$ cat src/rtl/i2s_dac_tx_if.sv
// Sample bus and DAC pin bundle for the I2S transmitter.
// The mixer side drives samples (master); the transmitter drives the pins (slave).
interface i2s_dac_tx_if;
    logic [15:0] left_in;
    logic [15:0] right_in;
    logic        sample_we;
    logic        sample_tick;
    logic        mclk;
    logic        sclk;
    logic        lrclk;
    logic        sdin;

    modport master (
        output left_in, right_in, sample_we,
        input  sample_tick, mclk, sclk, lrclk, sdin
    );

    modport slave (
        input  left_in, right_in, sample_we,
        output sample_tick, mclk, sclk, lrclk, sdin
    );
endinterface

$ cat src/rtl/i2s_dac_tx.sv
// I2S serializer: one 9-bit frame counter derives MCLK/SCLK/LRCLK, and the
// double-buffered 16-bit stereo samples are shifted out MSB-first with a one-slot delay.
module i2s_dac_tx #(
    parameter bit UNSIGNED_IN = 1'b1
) (
    input logic        clk,
    input logic        rst,
    i2s_dac_tx_if.slave bus
);

    logic [8:0]  cnt_q;
    logic [15:0] hold_l_q, hold_r_q;
    logic [15:0] act_l_q, act_r_q;
    logic        mclk_q, sclk_q, lrclk_q, sdin_q, tick_q;

    logic        frame_end;
    logic [4:0]  slot;
    logic [3:0]  bit_idx;
    logic [15:0] cur_word;
    logic        sdin_d;
    logic [15:0] conv_l, conv_r;

    always_comb begin
        frame_end = (cnt_q == 9'd511);
        slot      = cnt_q[7:3];
        // Slot 1 carries bit 15, slot 16 carries bit 0
        bit_idx   = 4'(5'd16 - slot);
        cur_word  = cnt_q[8] ? act_r_q : act_l_q;
        sdin_d    = 1'b0;
        if (slot >= 5'd1 && slot <= 5'd16) begin
            sdin_d = cur_word[bit_idx];
        end
        conv_l = {bus.left_in[15] ^ UNSIGNED_IN, bus.left_in[14:0]};
        conv_r = {bus.right_in[15] ^ UNSIGNED_IN, bus.right_in[14:0]};
    end

    // Holding and active registers share an edge, so a write on the transfer
    // edge lands in the holding pair while the old value moves to active.
    always_ff @(posedge clk or posedge rst) begin
        if (rst) begin
            cnt_q    <= '0;
            hold_l_q <= '0;
            hold_r_q <= '0;
            act_l_q  <= '0;
            act_r_q  <= '0;
            mclk_q   <= 1'b0;
            sclk_q   <= 1'b0;
            lrclk_q  <= 1'b0;
            sdin_q   <= 1'b0;
            tick_q   <= 1'b0;
        end else begin
            cnt_q <= cnt_q + 9'd1;
            if (bus.sample_we) begin
                hold_l_q <= conv_l;
                hold_r_q <= conv_r;
            end
            if (frame_end) begin
                act_l_q <= hold_l_q;
                act_r_q <= hold_r_q;
            end
            mclk_q  <= cnt_q[0];
            sclk_q  <= cnt_q[2];
            lrclk_q <= cnt_q[8];
            sdin_q  <= sdin_d;
            tick_q  <= frame_end;
        end
    end

    assign bus.mclk        = mclk_q;
    assign bus.sclk        = sclk_q;
    assign bus.lrclk       = lrclk_q;
    assign bus.sdin        = sdin_q;
    assign bus.sample_tick = tick_q;

endmodule

$ cat src/flat_wrapper.sv
// flat-port wrapper written by rule: the top's interface ports become plain ports
module i2s_dac_tx_flat 
#(
    parameter bit UNSIGNED_IN = 1'b1
)
  (clk, rst, bus_left_in, bus_right_in, bus_sample_we, bus_sample_tick, bus_mclk, bus_sclk, bus_lrclk, bus_sdin);
  i2s_dac_tx_if bus_i ();
  input logic clk;
  input logic rst;
  input wire logic [$bits(bus_i.left_in)-1:0] bus_left_in;
  input wire logic [$bits(bus_i.right_in)-1:0] bus_right_in;
  input wire logic [$bits(bus_i.sample_we)-1:0] bus_sample_we;
  output wire logic [$bits(bus_i.sample_tick)-1:0] bus_sample_tick;
  output wire logic [$bits(bus_i.mclk)-1:0] bus_mclk;
  output wire logic [$bits(bus_i.sclk)-1:0] bus_sclk;
  output wire logic [$bits(bus_i.lrclk)-1:0] bus_lrclk;
  output wire logic [$bits(bus_i.sdin)-1:0] bus_sdin;
  assign bus_i.left_in = bus_left_in;
  assign bus_i.right_in = bus_right_in;
  assign bus_i.sample_we = bus_sample_we;
  assign bus_sample_tick = bus_i.sample_tick;
  assign bus_mclk = bus_i.mclk;
  assign bus_sclk = bus_i.sclk;
  assign bus_lrclk = bus_i.lrclk;
  assign bus_sdin = bus_i.sdin;
  i2s_dac_tx #(.UNSIGNED_IN(UNSIGNED_IN)) u_core (.clk(clk), .rst(rst), .bus(bus_i));
endmodule
$ cat config.mk
export PLATFORM = asap7
export DESIGN_NAME = i2s_dac_tx_flat
export DESIGN_NICKNAME = d
export VERILOG_FILES = /design/src/rtl/i2s_dac_tx_if.sv /design/src/rtl/i2s_dac_tx.sv /design/src/flat_wrapper.sv
export SDC_FILE = /design/constraint.sdc
export NUM_CORES = 1
export LEC_CHECK = 0
export ABC_AREA = 1
export BUFFER_PORTS_ARGS = -buffer_cell BUFx3_ASAP7_75t_R
export CELL_PAD_IN_SITES_DETAIL_PLACEMENT = 0
export CELL_PAD_IN_SITES_GLOBAL_PLACEMENT = 2
export CORE_MARGIN = 1
export CORE_UTILIZATION = 44
export CORNER = BC
export DETAILED_ROUTE_END_ITERATION = 6
export PLACE_DENSITY = 0.95
export SETUP_SLACK_MARGIN = 50.0
export SYNTH_ARGS = -nofsm -noshare
export SYNTH_HDL_FRONTEND = slang
export SYNTH_SLANG_ARGS = --single-unit
$ cat constraint.sdc
# times in ps, capacitances in fF
create_clock -name clk -period 270 [get_ports clk]
set_input_delay 13.5 -clock clk [delete_from_list [all_inputs] [get_ports clk]]
set_output_delay 13.5 -clock clk [all_outputs]
set_load 0.5 [all_outputs]
==> results by group, run 1 <==
Setup path
  • Biggest fanout along the worst timing path: 16
  • Sort of element at the start of the critical path: register
  • Worst Path Required: 303 ps
  • CP cell instances: NOR2x1 -> AND4x2 -> NAND2x2 -> NOR2x2 -> NAND2x2 -> NAND2x1 -> NAND2x1
  • Crit path buffers/inverters: 0
  • Cell with the largest stage delay on the worst path: DFFASRHQNx1_ASAP7_75t_R
  • Largest stage delay on the critical path: 52 ps
  • Start-to-end type of the worst setup path: reg2reg
  • Crit. End Element: register
  • CP delay by family, top: simple AND/OR/NAND/NOR gates
  • Data arrival, critical path: 245 ps

Floorplan
  • Initial core utilization: ~45%
  • Horiz. Die Dim: about 13 µm
  • Top-level I/O count: 40
  • Standard cell core area: about 130 µm²
  • Std-Cell Rows: 42
  • Area of the die: about 180 µm²
  • Vert. Die Dim: 13.5 µm

Timing
  • Max-slew violation count: 0
  • RSZ-0062 raised after global routing: no
  • Final setup vio count: 0
  • Hold Fails Final Rpt: 0
  • Relative slew slack: 55.6%
  • Largest clock skew in the final design: 2.84 ps
  • Total Negative Setup Slacks: 0 ps
  • Slew at the pin closest to its max-slew limit: 142 ps
  • Peak clock frequency supported by timing: 4730 MHz
  • Final Cycle Share: 78.2%
  • Final critical-path required period: ~210 ps

Global routing
  • Largest net degree at the start of global routing: 65
  • Vias in the first global route: around 3900
  • Total overflow reported by the global router: 0
  • Total track usage: about 7.7%
  • First-pass GRT wire length: between 1500 and 2000 µm

Final layout
  • Proportion of layout cells with a drive suffix above 1: 29.9%
  • Final cell utilization of the core: 57.9%
  • Register area: about 30 µm²
  • Number of filler instances in the final layout: 691
  • Antenna cell count: 0
  • Number of nets in the layout: 640
  • Area added between synthesis and finish: 29.4%
  • Cell area after layout: 74.9 µm²
  • Total area of multi-input combinational cells: 24.5 µm²
  • Most frequent standard cell in the layout excluding fill and tap cells: BUFx2_ASAP7_75t_R
  • Most frequent cells in the layout: BUFx2_ASAP7_75t_R, NAND2x1_ASAP7_75t_R, DFFASRHQNx1_ASAP7_75t_R, TIEHIx1_ASAP7_75t_R, NOR2x1_ASAP7_75t_R

Clocking
  • Root buffer cell: BUFx4_ASAP7_75t_R
  • CTS tree: built
  • Clock tree sinks: 78
  • Number of CTS-inserted buffers: 9
  • Number of H-tree levels: 3
  • Clock transition time at the flip-flop clock pins of the worst setup and hold paths: 18 ps
  • Worst skew pair latency: 47 ps
  • Clock Path Buffers: 2

Route
  • Max Used Layer: M5
  • Aggregate routed wire length: 1060 µm
  • Via count: 4016
  • First-iteration detailed-routing DRC count: 130
  • Routed WL per cell: 1.53 µm
  • Final antenna-violating net count: 0
  • WL M2: approximately 400 µm
  • DRC violations left: 0
  • Post-detailed-route via-to-cell ratio: 5.80
  • DR WL M4: 75 µm
  • M3 wire len: 534 µm
  • Count of TritonRoute iterations in the first routing pass: 4

Power and ir drop
  • Reported leakage power: 35.3 nW
  • Max VDD drop: between 3000 and 4000 µV
  • PD cells: 9610 mW/mm²

Yosys
  • Cell type with the highest aggregate area in the netlist: DFFASRHQNx1_ASAP7_75t_R
  • Count of distinct cell types in the synthesized netlist: 20
  • Number of standard cells after synthesis: 398
  • Share of the synthesized area in the top cell type: 51.1%
  • Cell area after synthesis: about 58 µm²
  • Post-synthesis sequential area ratio: 51.1%
  • Ys Warns: 1
  • Average size of a mapped cell: 0.145 µm²
  • Total of flip-flops plus latches after synthesis: 78
  • Area contributors post-synth: DFFASRHQNx1_ASAP7_75t_R, NAND2x1_ASAP7_75t_R, NOR2x1_ASAP7_75t_R, AO21x1_ASAP7_75t_R, OR4x1_ASAP7_75t_R

Placed design
  • Final weighted congestion in routability-driven placement: 0.557
  • Dpl cell area: approximately 65 µm²
  • Half-perimeter wire length after placement: 669 µm
  • PortBufs: 39

Flow run
  • Max_cap viols: 0

Min path
  • Worst hold-check path type: in2reg

Run status
  • Status: finished, final reports clean
## state kept, by name (all words and copies together) (netlist names)
register	flops
u_core.act_l_q	16
u_core.act_r_q	16
u_core.hold_l_q	16
u_core.hold_r_q	16
u_core.cnt_q	9
u_core.bus.lrclk	1
u_core.bus.mclk	1
u_core.bus.sample_tick	1
u_core.bus.sclk	1
u_core.bus.sdin	1
## per-stage QoR
step | worst slack [ps] | power (W) | hold WS [ps] | instances
global placement | 50.0 | 0.000386 | 26.5 | 576
floorplan | 85.8 | 0.000368 | 15.8 | 475
detailed placement | 46.5 | 0.000387 | 26.6 | 576
finish | 58.8 | 0.000719 | 3.34 | 693
global route | 49.1 | 0.000741 | 2.04 | 693
CTS | 51.0 | 0.000720 | 0.636 | 688
## power by group
group | switching, W | leakage [nW] | internal [W]
Clock | 0.000147 | 1.45 | 0.000155
Combinational | 0.0000463 | 25.5 | 0.0000567
Sequential | 0.0000123 | 8.39 | 0.000302
Total | 0.000206 | 35.3 | 0.000513
## synth_stat cells (all sizes together)
cell / count
NAND2: 80
DFFASRHQN: 78
NOR2: 60
AO21: 46
INV: 37
OR4: 32
BUF: 27
OAI21: 10
XOR2: 10
AOI21: 9
AND2: 5
AND3: 2
AND4: 1
TIEHI: 1
## cell type report
type | count | area share (%)
Clock inverter | 2 | 0.214
Clock buffer | 13 | 2.18
Timing Repair Buffer | 145 | 15.3
Tap cell | 84 | 3.27
Sequential cell | 78 | 39.5
Tie cell | 78 | 4.56
Inverter | 37 | 2.22
Multi-Input combinational cell | 256 | 32.7
## what timing repair did
item / CTS / global route
cloned: 1 / 0
endpoints found under the setup margin: 19 / 29
pin swaps: 0 / 1
resized for setup: 1 / 2
hold buffers: 96 / 0
setup buffers: 0 / 5
hold endpoints to repair: 59 / 0
## cell families after synthesis
logic type	synth area share, %
xor gates and xnor gates	2.80
buffers and inverters	6.73
other	0.0756
DFF	51.1
AOI/OAI and AO/OA	10.8
and+or+nand+nor	28.5
## layer usage
| layer | vias to the layer above | track usage [%] |
|---|---|---|
| M3 | 177 | 15.3 |
| M4 | 37 | 2.08 |
| M2 | 2201 | 17.5 |
| M7 | - | 0 |
| M1 | 1601 | - |
| M6 | 0 | 0 |
| M5 | 0 | 3.09 |
## worst min-delay path, cell delays in order
cell and delay (ps):
BUFx2_ASAP7_75t_R 10, BUFx3_ASAP7_75t_R 11, BUFx2_ASAP7_75t_R 11, INVx1_ASAP7_75t_R 4
AO21x1_ASAP7_75t_R 13
## final timing paths
path	from	to	slack, ps	cells past startpoint
worst min-delay path	bus_left_in[15]	u_core.hold_l_q[15]	3	5
max in group asynchronous	rst	u_core.cnt_q[8]	199	5
min in group asynchronous	rst	u_core.bus.sample_tick	5	4
worst min register to register	u_core.cnt_q[0]	u_core.cnt_q[0]	39	0
worst max-delay path	u_core.cnt_q[0]	u_core.act_r_q[1]	59	7
worst max register to register	u_core.cnt_q[0]	u_core.act_r_q[1]	59	7
(Power assumes the default switching activity.)
==> run 2, diff against run 1 <==
--- a/config.mk
+++ b/config.mk
@@ -10,10 +10,10 @@
 export CELL_PAD_IN_SITES_DETAIL_PLACEMENT = 0
 export CELL_PAD_IN_SITES_GLOBAL_PLACEMENT = 2
 export CORE_MARGIN = 1
-export CORE_UTILIZATION = 44
+export CORE_UTILIZATION = 41
 export CORNER = BC
 export DETAILED_ROUTE_END_ITERATION = 6
-export PLACE_DENSITY = 0.95
+export PLACE_DENSITY = 0.93
 export SETUP_SLACK_MARGIN = 50.0
 export SYNTH_ARGS = -nofsm -noshare
 export SYNTH_HDL_FRONTEND = slang
==> constraint.sdc (replaced) <==
# times in ps, capacitances in fF
create_clock -name clk -period 200 [get_ports clk]
set_input_delay 10 -clock clk [delete_from_list [all_inputs] [get_ports clk]]
set_output_delay 10 -clock clk [all_outputs]
set_load 0.5 [all_outputs]
==> results by group, run 2 (same netlist as run 1, synthesis figures left out) <==
Route
  • Routed WL per cell: 1.52 µm
  • WL M2: 416 µm
  • DR WL M4: ~78 µm
  • First-iteration detailed-routing DRC count: 81
  • Aggregate routed wire length: between 1000 and 1500 µm
  • M3 wire len: around 550 µm
  • Count of TritonRoute iterations in the first routing pass: 3
  • Via count: 4133
  • Post-detailed-route via-to-cell ratio: 5.80
  • Final antenna-violating net count: 0
  • DRC violations left: 0

Final layout
  • Area added between synthesis and finish: 33.1%
  • Proportion of layout cells with a drive suffix above 1: 33.1%
  • Most frequent standard cell in the layout excluding fill and tap cells: BUFx2_ASAP7_75t_R
  • Number of filler instances in the final layout: approximately 720
  • Antenna cell count: 0
  • Most frequent cells in the layout: BUFx2_ASAP7_75t_R, DFFASRHQNx1_ASAP7_75t_R, TIEHIx1_ASAP7_75t_R, NAND2x1_ASAP7_75t_R
  • Number of nets in the layout: around 660
  • Cell area after layout: about 77 µm²

Setup path
  • Sort of element at the start of the critical path: register
  • Startpoint of the worst register-to-register path: u_core.cnt_q[2]
  • Biggest fanout along the worst timing path: 18
  • Crit. End Element: register
  • Largest stage delay on the critical path: 52 ps
  • Register-to-register path setup slack: 17 ps
  • CP cell instances: NOR2x2 -> AND4x2 -> NAND2x2 -> BUFx6f -> OR4x1 -> NAND2x1
  • Data arrival, critical path: 216 ps
  • Crit path buffers/inverters: 1
  • Start-to-end type of the worst setup path: reg2reg
  • Worst Path Required: 233 ps
  • R2R cell count: 6
  • Worst setup path start: u_core.cnt_q[2]
  • Endpoint of the lowest-slack register-to-register path: u_core.act_r_q[8]
  • Cell with the largest stage delay on the worst path: DFFASRHQNx1_ASAP7_75t_R
  • CP delay by family, top: simple AND/OR/NAND/NOR gates

Clocking
  • Clock tree sinks: 78
  • Clock transition time at the flip-flop clock pins of the worst setup and hold paths: about 18 ps
  • Number of H-tree levels: 3
  • Root buffer cell: BUFx4_ASAP7_75t_R
  • CTS tree: built
  • Number of CTS-inserted buffers: 9
  • Worst skew pair latency: 47 ps
  • Clock Path Buffers: 2

Timing
  • Slew at the pin closest to its max-slew limit: 115 ps
  • Hold Fails Final Rpt: 0
  • Final setup vio count: 0
  • Peak clock frequency supported by timing: 5460 MHz
  • Largest clock skew in the final design: 3.10 ps
  • Setup slack of the critical path after layout: approximately 17 ps
  • Final Cycle Share: just over 90%
  • Max-slew violation count: 0
  • Post-route worst hold slack: between 6 and 7 ps
  • Total Negative Setup Slacks: 0 ps
  • Final critical-path required period: around 180 ps
  • RSZ-0062 raised after global routing: yes
  • Relative slew slack: 64.0%

Placed design
  • PortBufs: 39
  • Dpl cell area: between 60 and 70 µm²
  • Final weighted congestion in routability-driven placement: between 0.5 and 0.6
  • Half-perimeter wire length after placement: 730 µm
  • Worst Setup Slack post-DPL: ~14 ps

Floorplan
  • Standard cell core area: 137 µm²
  • Vert. Die Dim: approximately 14 µm
  • Top-level I/O count: 40
  • Std-Cell Rows: 43
  • Area of the die: 193 µm²
  • Horiz. Die Dim: 13.9 µm
  • Initial core utilization: between 40 and 50%

Global routing
  • Largest net degree at the start of global routing: 35
  • Total overflow reported by the global router: 0
  • Vias in the first global route: between 4000 and 5000
  • Total track usage: 7.29%
  • First-pass GRT wire length: between 1500 and 2000 µm

Power and ir drop
  • Max VDD drop: roughly 4500 µV
  • PD cells: 12400 mW/mm²
  • Reported leakage power: 38.5 nW

Run status
  • Status: finished, final reports clean

Min path
  • Worst hold-check path type: in2async

Flow run
  • Max_cap viols: 0
## run 2: cell count changes in the layout (fill, tap and decap cells not counted), moves of 3 or more
cell,previous run,this run
NOR2x2_ASAP7_75t_R,2,5
BUFx6f_ASAP7_75t_R,3,10
NAND2x1_ASAP7_75t_R,78,75
NOR2x1_ASAP7_75t_R,58,55
BUFx3_ASAP7_75t_R,45,55
## run 2: worst max path at each step
stage	cells past startpoint	endpoint	slack, ps
after detailed placement	6	u_core.act_l_q[8]	14
after global placement	6	u_core.act_l_q[8]	15
after CTS	6	u_core.act_r_q[8]	17
after global routing	8	u_core.act_r_q[6]	12
final	6	u_core.act_r_q[8]	17
after floorplan	8	u_core.act_r_q[10]	16
## run 2: worst min-delay path: cells and delay by family
kind | cells | cell delay [ps]
buffers and inverters | 4 | 71
## run 2: through the flow
step	power (W)	std cells	util [%]
6_report	0.000952	712	56.1
5_1_grt	0.000979	712	56.1
4_1_cts	0.000953	710	55.8
3_5_place_dp	0.000525	592	48.8
3_3_place_gp	0.000523	592	48.8
2_1_floorplan	0.000496	475	-
## run 2: repair_timing
action | 4_1_cts | 5_1_grt
setup endpoints to repair | 36 | 36
pin swaps | 2 | 12
cloned | 1 | 1
setup buffers | 4 | 1
hold endpoints to repair | 64 | 0
resized for setup | 7 | 7
hold buffers | 98 | 0
## run 2: area by class of cell
cell class	count	area (µm²)	area share [%]
tap	86	2.51	3.26
timing repair buffer	163	13.4	17.4
clock buffer	13	1.52	1.97
clock inverter	2	0.175	0.227
multi-input combinational	255	24.7	32.1
tie	78	3.41	4.43
inverter	37	1.71	2.22
sequential	78	29.6	38.4
## run 2: routing by layer
layer  vias up  track usage [%]  part of all wire, %
M1        1632                -                    -
M2        2286             16.1                   38
M3         185             15.1                   51
M4          30             1.89                  7.2
M5           0             2.61                  3.1
M6           0                0                    0
M7           -                0                    0
## run 2: where the power goes
part           switching [W]  leakage (nW)  internal (W)
sequential         0.0000175          8.39      0.000408
clock               0.000199          1.32      0.000187
combinational      0.0000625          28.8     0.0000783
==> run 3, diff against run 2 <==
--- a/config.mk
+++ b/config.mk
@@ -5,15 +5,14 @@
 export SDC_FILE = /design/constraint.sdc
 export NUM_CORES = 1
 export LEC_CHECK = 0
-export ABC_AREA = 1
 export BUFFER_PORTS_ARGS = -buffer_cell BUFx3_ASAP7_75t_R
 export CELL_PAD_IN_SITES_DETAIL_PLACEMENT = 0
 export CELL_PAD_IN_SITES_GLOBAL_PLACEMENT = 2
-export CORE_MARGIN = 1
+export CORE_MARGIN = 2
 export CORE_UTILIZATION = 41
 export CORNER = BC
 export DETAILED_ROUTE_END_ITERATION = 6
-export PLACE_DENSITY = 0.93
+export PLACE_DENSITY = 0.92
 export SETUP_SLACK_MARGIN = 50.0
 export SYNTH_ARGS = -nofsm -noshare
 export SYNTH_HDL_FRONTEND = slang
==> results by group, run 3 <==
Yosys
  • Number of standard cells after synthesis: between 300 and 400
  • Count of distinct cell types in the synthesized netlist: 25
  • Dominant cell by count in the synthesized netlist: DFFASRHQNx1_ASAP7_75t_R
  • Average size of a mapped cell: 0.157 µm²
  • Total of flip-flops plus latches after synthesis: between 70 and 80
  • Cell area after synthesis: around 53 µm²
  • Cell type with the highest aggregate area in the netlist: DFFASRHQNx1_ASAP7_75t_R
  • Share of the synthesized area in the top cell type: 55.3%
  • Ys Warns: 1
  • Most common library cells after synthesis: DFFASRHQNx1_ASAP7_75t_R, NAND2x1_ASAP7_75t_R, OA21x2_ASAP7_75t_R
  • Proportion of register bits with asynchronous set or reset after synthesis: 100%
  • Area contributors post-synth: DFFASRHQNx1_ASAP7_75t_R, OA21x2_ASAP7_75t_R, NAND2x1_ASAP7_75t_R, AOI21x1_ASAP7_75t_R, AND2x2_ASAP7_75t_R
  • Post-synthesis sequential area ratio: between 50% and 60%
  • Commonest register cell after synthesis: DFFASRHQNx1_ASAP7_75t_R

Final layout
  • Non-filler cells, final: 672
  • Antenna cell count: 0
  • Number of nets in the layout: 620
  • Most frequent standard cell in the layout excluding fill and tap cells: BUFx2_ASAP7_75t_R
  • Most frequent cells in the layout: BUFx2_ASAP7_75t_R, DFFASRHQNx1_ASAP7_75t_R, TIEHIx1_ASAP7_75t_R, NAND2x1_ASAP7_75t_R, BUFx3_ASAP7_75t_R
  • Cell area after layout: 74.6 µm²
  • Area added between synthesis and finish: 39.6%
  • Number of filler instances in the final layout: 656
  • Proportion of layout cells with a drive suffix above 1: 50.3%

Timing
  • Largest clock skew in the final design: 2.88 ps
  • Final critical-path required period: between 200 and 250 ps
  • Final Cycle Share: 104%
  • Final setup vio count: 33
  • Slew at the pin closest to its max-slew limit: 105 ps
  • Max-slew violation count: 0
  • Setup slack of the critical path after layout: -7.23 ps
  • Relative slew slack: 67.0%
  • RSZ-0062 raised after global routing: yes
  • Peak clock frequency supported by timing: a little under 5000 MHz
  • Hold Fails Final Rpt: 0

Setup path
  • Worst Path Required: 234 ps
  • Sort of element at the start of the critical path: register
  • R2R cell count: 6
  • Crit path buffers/inverters: 1
  • Crit. End Element: register
  • Data arrival, critical path: 241 ps
  • Startpoint of the worst register-to-register path: u_core.cnt_q[3]
  • CP delay by family, top: simple AND/OR/NAND/NOR gates
  • Largest stage delay on the critical path: 44 ps
  • Start-to-end type of the worst setup path: reg2reg
  • CP cell instances: OR4x1 -> OR3x2 -> OR4x2 -> BUFx6f -> AND2x2 -> AOI21x1
  • Cell with the largest stage delay on the worst path: DFFASRHQNx1_ASAP7_75t_R
  • Endpoint of the lowest-slack register-to-register path: u_core.act_l_q[9]
  • Register-to-register path setup slack: -7 ps
  • Biggest fanout along the worst timing path: 20

Floorplan
  • Vert. Die Dim: roughly 15 µm
  • Top-level I/O count: 40
  • Standard cell core area: 126 µm²
  • Horiz. Die Dim: between 15 and 20 µm
  • Area of the die: 238 µm²
  • Initial core utilization: 42.6%
  • Std-Cell Rows: 41

Clocking
  • Clock transition time at the flip-flop clock pins of the worst setup and hold paths: 18 ps
  • Clock tree sinks: 78
  • Number of H-tree levels: 3
  • Root buffer cell: BUFx4_ASAP7_75t_R
  • CTS tree: built
  • Clock Path Buffers: 2
  • Number of CTS-inserted buffers: 9
  • Worst skew pair latency: 47 ps

Power and ir drop
  • Max VDD drop: 5150 µV
  • PD cells: roughly 13000 mW/mm²
  • Reported leakage power: around 42 nW

Global routing
  • GR M2 Demand/Resource: 11.4%
  • First-pass GRT wire length: 1670 µm
  • Routing usage on M3: 10.6%
  • M4 Resource Use GR: ~2.0%
  • Total overflow reported by the global router: 0
  • Total track usage: 5.27%
  • Vias in the first global route: ~3600
  • Most crowded layer after global routing: M2
  • Largest net degree at the start of global routing: 32

Route
  • First-iteration detailed-routing DRC count: 99
  • Count of TritonRoute iterations in the first routing pass: 3
  • Final antenna-violating net count: 0
  • WL M2: approximately 390 µm
  • Via count: 3754
  • DR WL M4: roughly 67 µm
  • Routed WL per cell: roughly 1.5 µm
  • DRC violations left: 0
  • Aggregate routed wire length: between 1000 and 1500 µm
  • Post-detailed-route via-to-cell ratio: 5.59
  • M3 wire len: 511 µm

Placed design
  • Half-perimeter wire length after placement: 674 µm
  • Final weighted congestion in routability-driven placement: 0.534
  • Placed Cells incl. Taps: approximately 540
  • Worst Setup Slack post-DPL: -0.751 ps
  • Dpl cell area: 63.6 µm²
  • PortBufs: 39

Run status
  • Failing checks: setup timing
  • Status: finished, violations left

Flow run
  • Max_cap viols: 0

Min path
  • Worst hold-check path type: in2async
[run 3: cells by family after synthesis]
group | after synthesis | share of synthesized area, %
compound gates | 95 | 19.3
buf+inv | 60 | 6.41
simple gates | 98 | 16.2
flops | 78 | 55.3
other cells | 1 | 0.0819
xor+xnor | 9 | 2.70
[run 3: tightest hold or removal path: stages]
cell and delay [ps]:
BUFx2_ASAP7_75t_R 11, BUFx3_ASAP7_75t_R 11, BUFx2_ASAP7_75t_R 13, INVx2_ASAP7_75t_R 33
[run 3: timing repair]
| item | 4_1_cts | 5_1_grt |
|---|---|---|
| endpoints found under the hold margin | 61 | 0 |
| setup buffers | 6 | 3 |
| gates resized for setup | 12 | 6 |
| setup endpoints to repair | 37 | 37 |
| hold buffers | 101 | 0 |
| pin swaps | 4 | 0 |
| cloned | 2 | 3 |
[run 3: worst max-delay path by stage]
stage               startpoint                  to  depth (start not counted)
2_1_floorplan  u_core.cnt_q[0]  u_core.act_r_q[10]                          6
3_5_place_dp   u_core.cnt_q[3]  u_core.act_r_q[13]                          6
6_report       u_core.cnt_q[3]   u_core.act_l_q[9]                          6
4_1_cts        u_core.cnt_q[1]   u_core.act_r_q[7]                          6
5_1_grt        u_core.cnt_q[2]  u_core.act_r_q[10]                          7
3_3_place_gp   u_core.cnt_q[3]  u_core.act_r_q[15]                          6
[run 3: area by class of cell]
cell class / instances / area [µm²] / area share, %
multi-input combinational: 202 / 20.8 / 27.9
sequential: 78 / 29.6 / 39.6
tap: 82 / 2.39 / 3.21
timing repair buffer: 175 / 14.8 / 19.8
inverter: 41 / 1.87 / 2.50
clock buffer: 12 / 1.44 / 1.94
tie: 78 / 3.41 / 4.57
clock inverter: 4 / 0.350 / 0.469
[run 3: routing by layer]
metal	up-vias	share of wire, %
M1	1501	-
M2	2071	39
M3	147	51
M4	35	6.7
M5	0	3.4
M6	0	0
M7	-	0
[run 3: report_power, final]
part | switching (W) | internal (W)
clock network | 0.000208 | 0.000187
logic | 0.0000674 | 0.0000878
registers | 0.0000184 | 0.000422
[run 3: metrics by stage]
stage          utilization (%)  power, W  hold WS (ps)  setup TNS, ps
6_report                  59.4  0.000991          1.47           -159
2_1_floorplan                -  0.000523          14.4           -658
3_3_place_gp              50.7  0.000552          25.2              0
4_1_cts                   58.8  0.000997          1.25          -46.3
5_1_grt                   59.4   0.00103         0.982           -285
3_5_place_dp              50.7  0.000553          25.3          -3.95
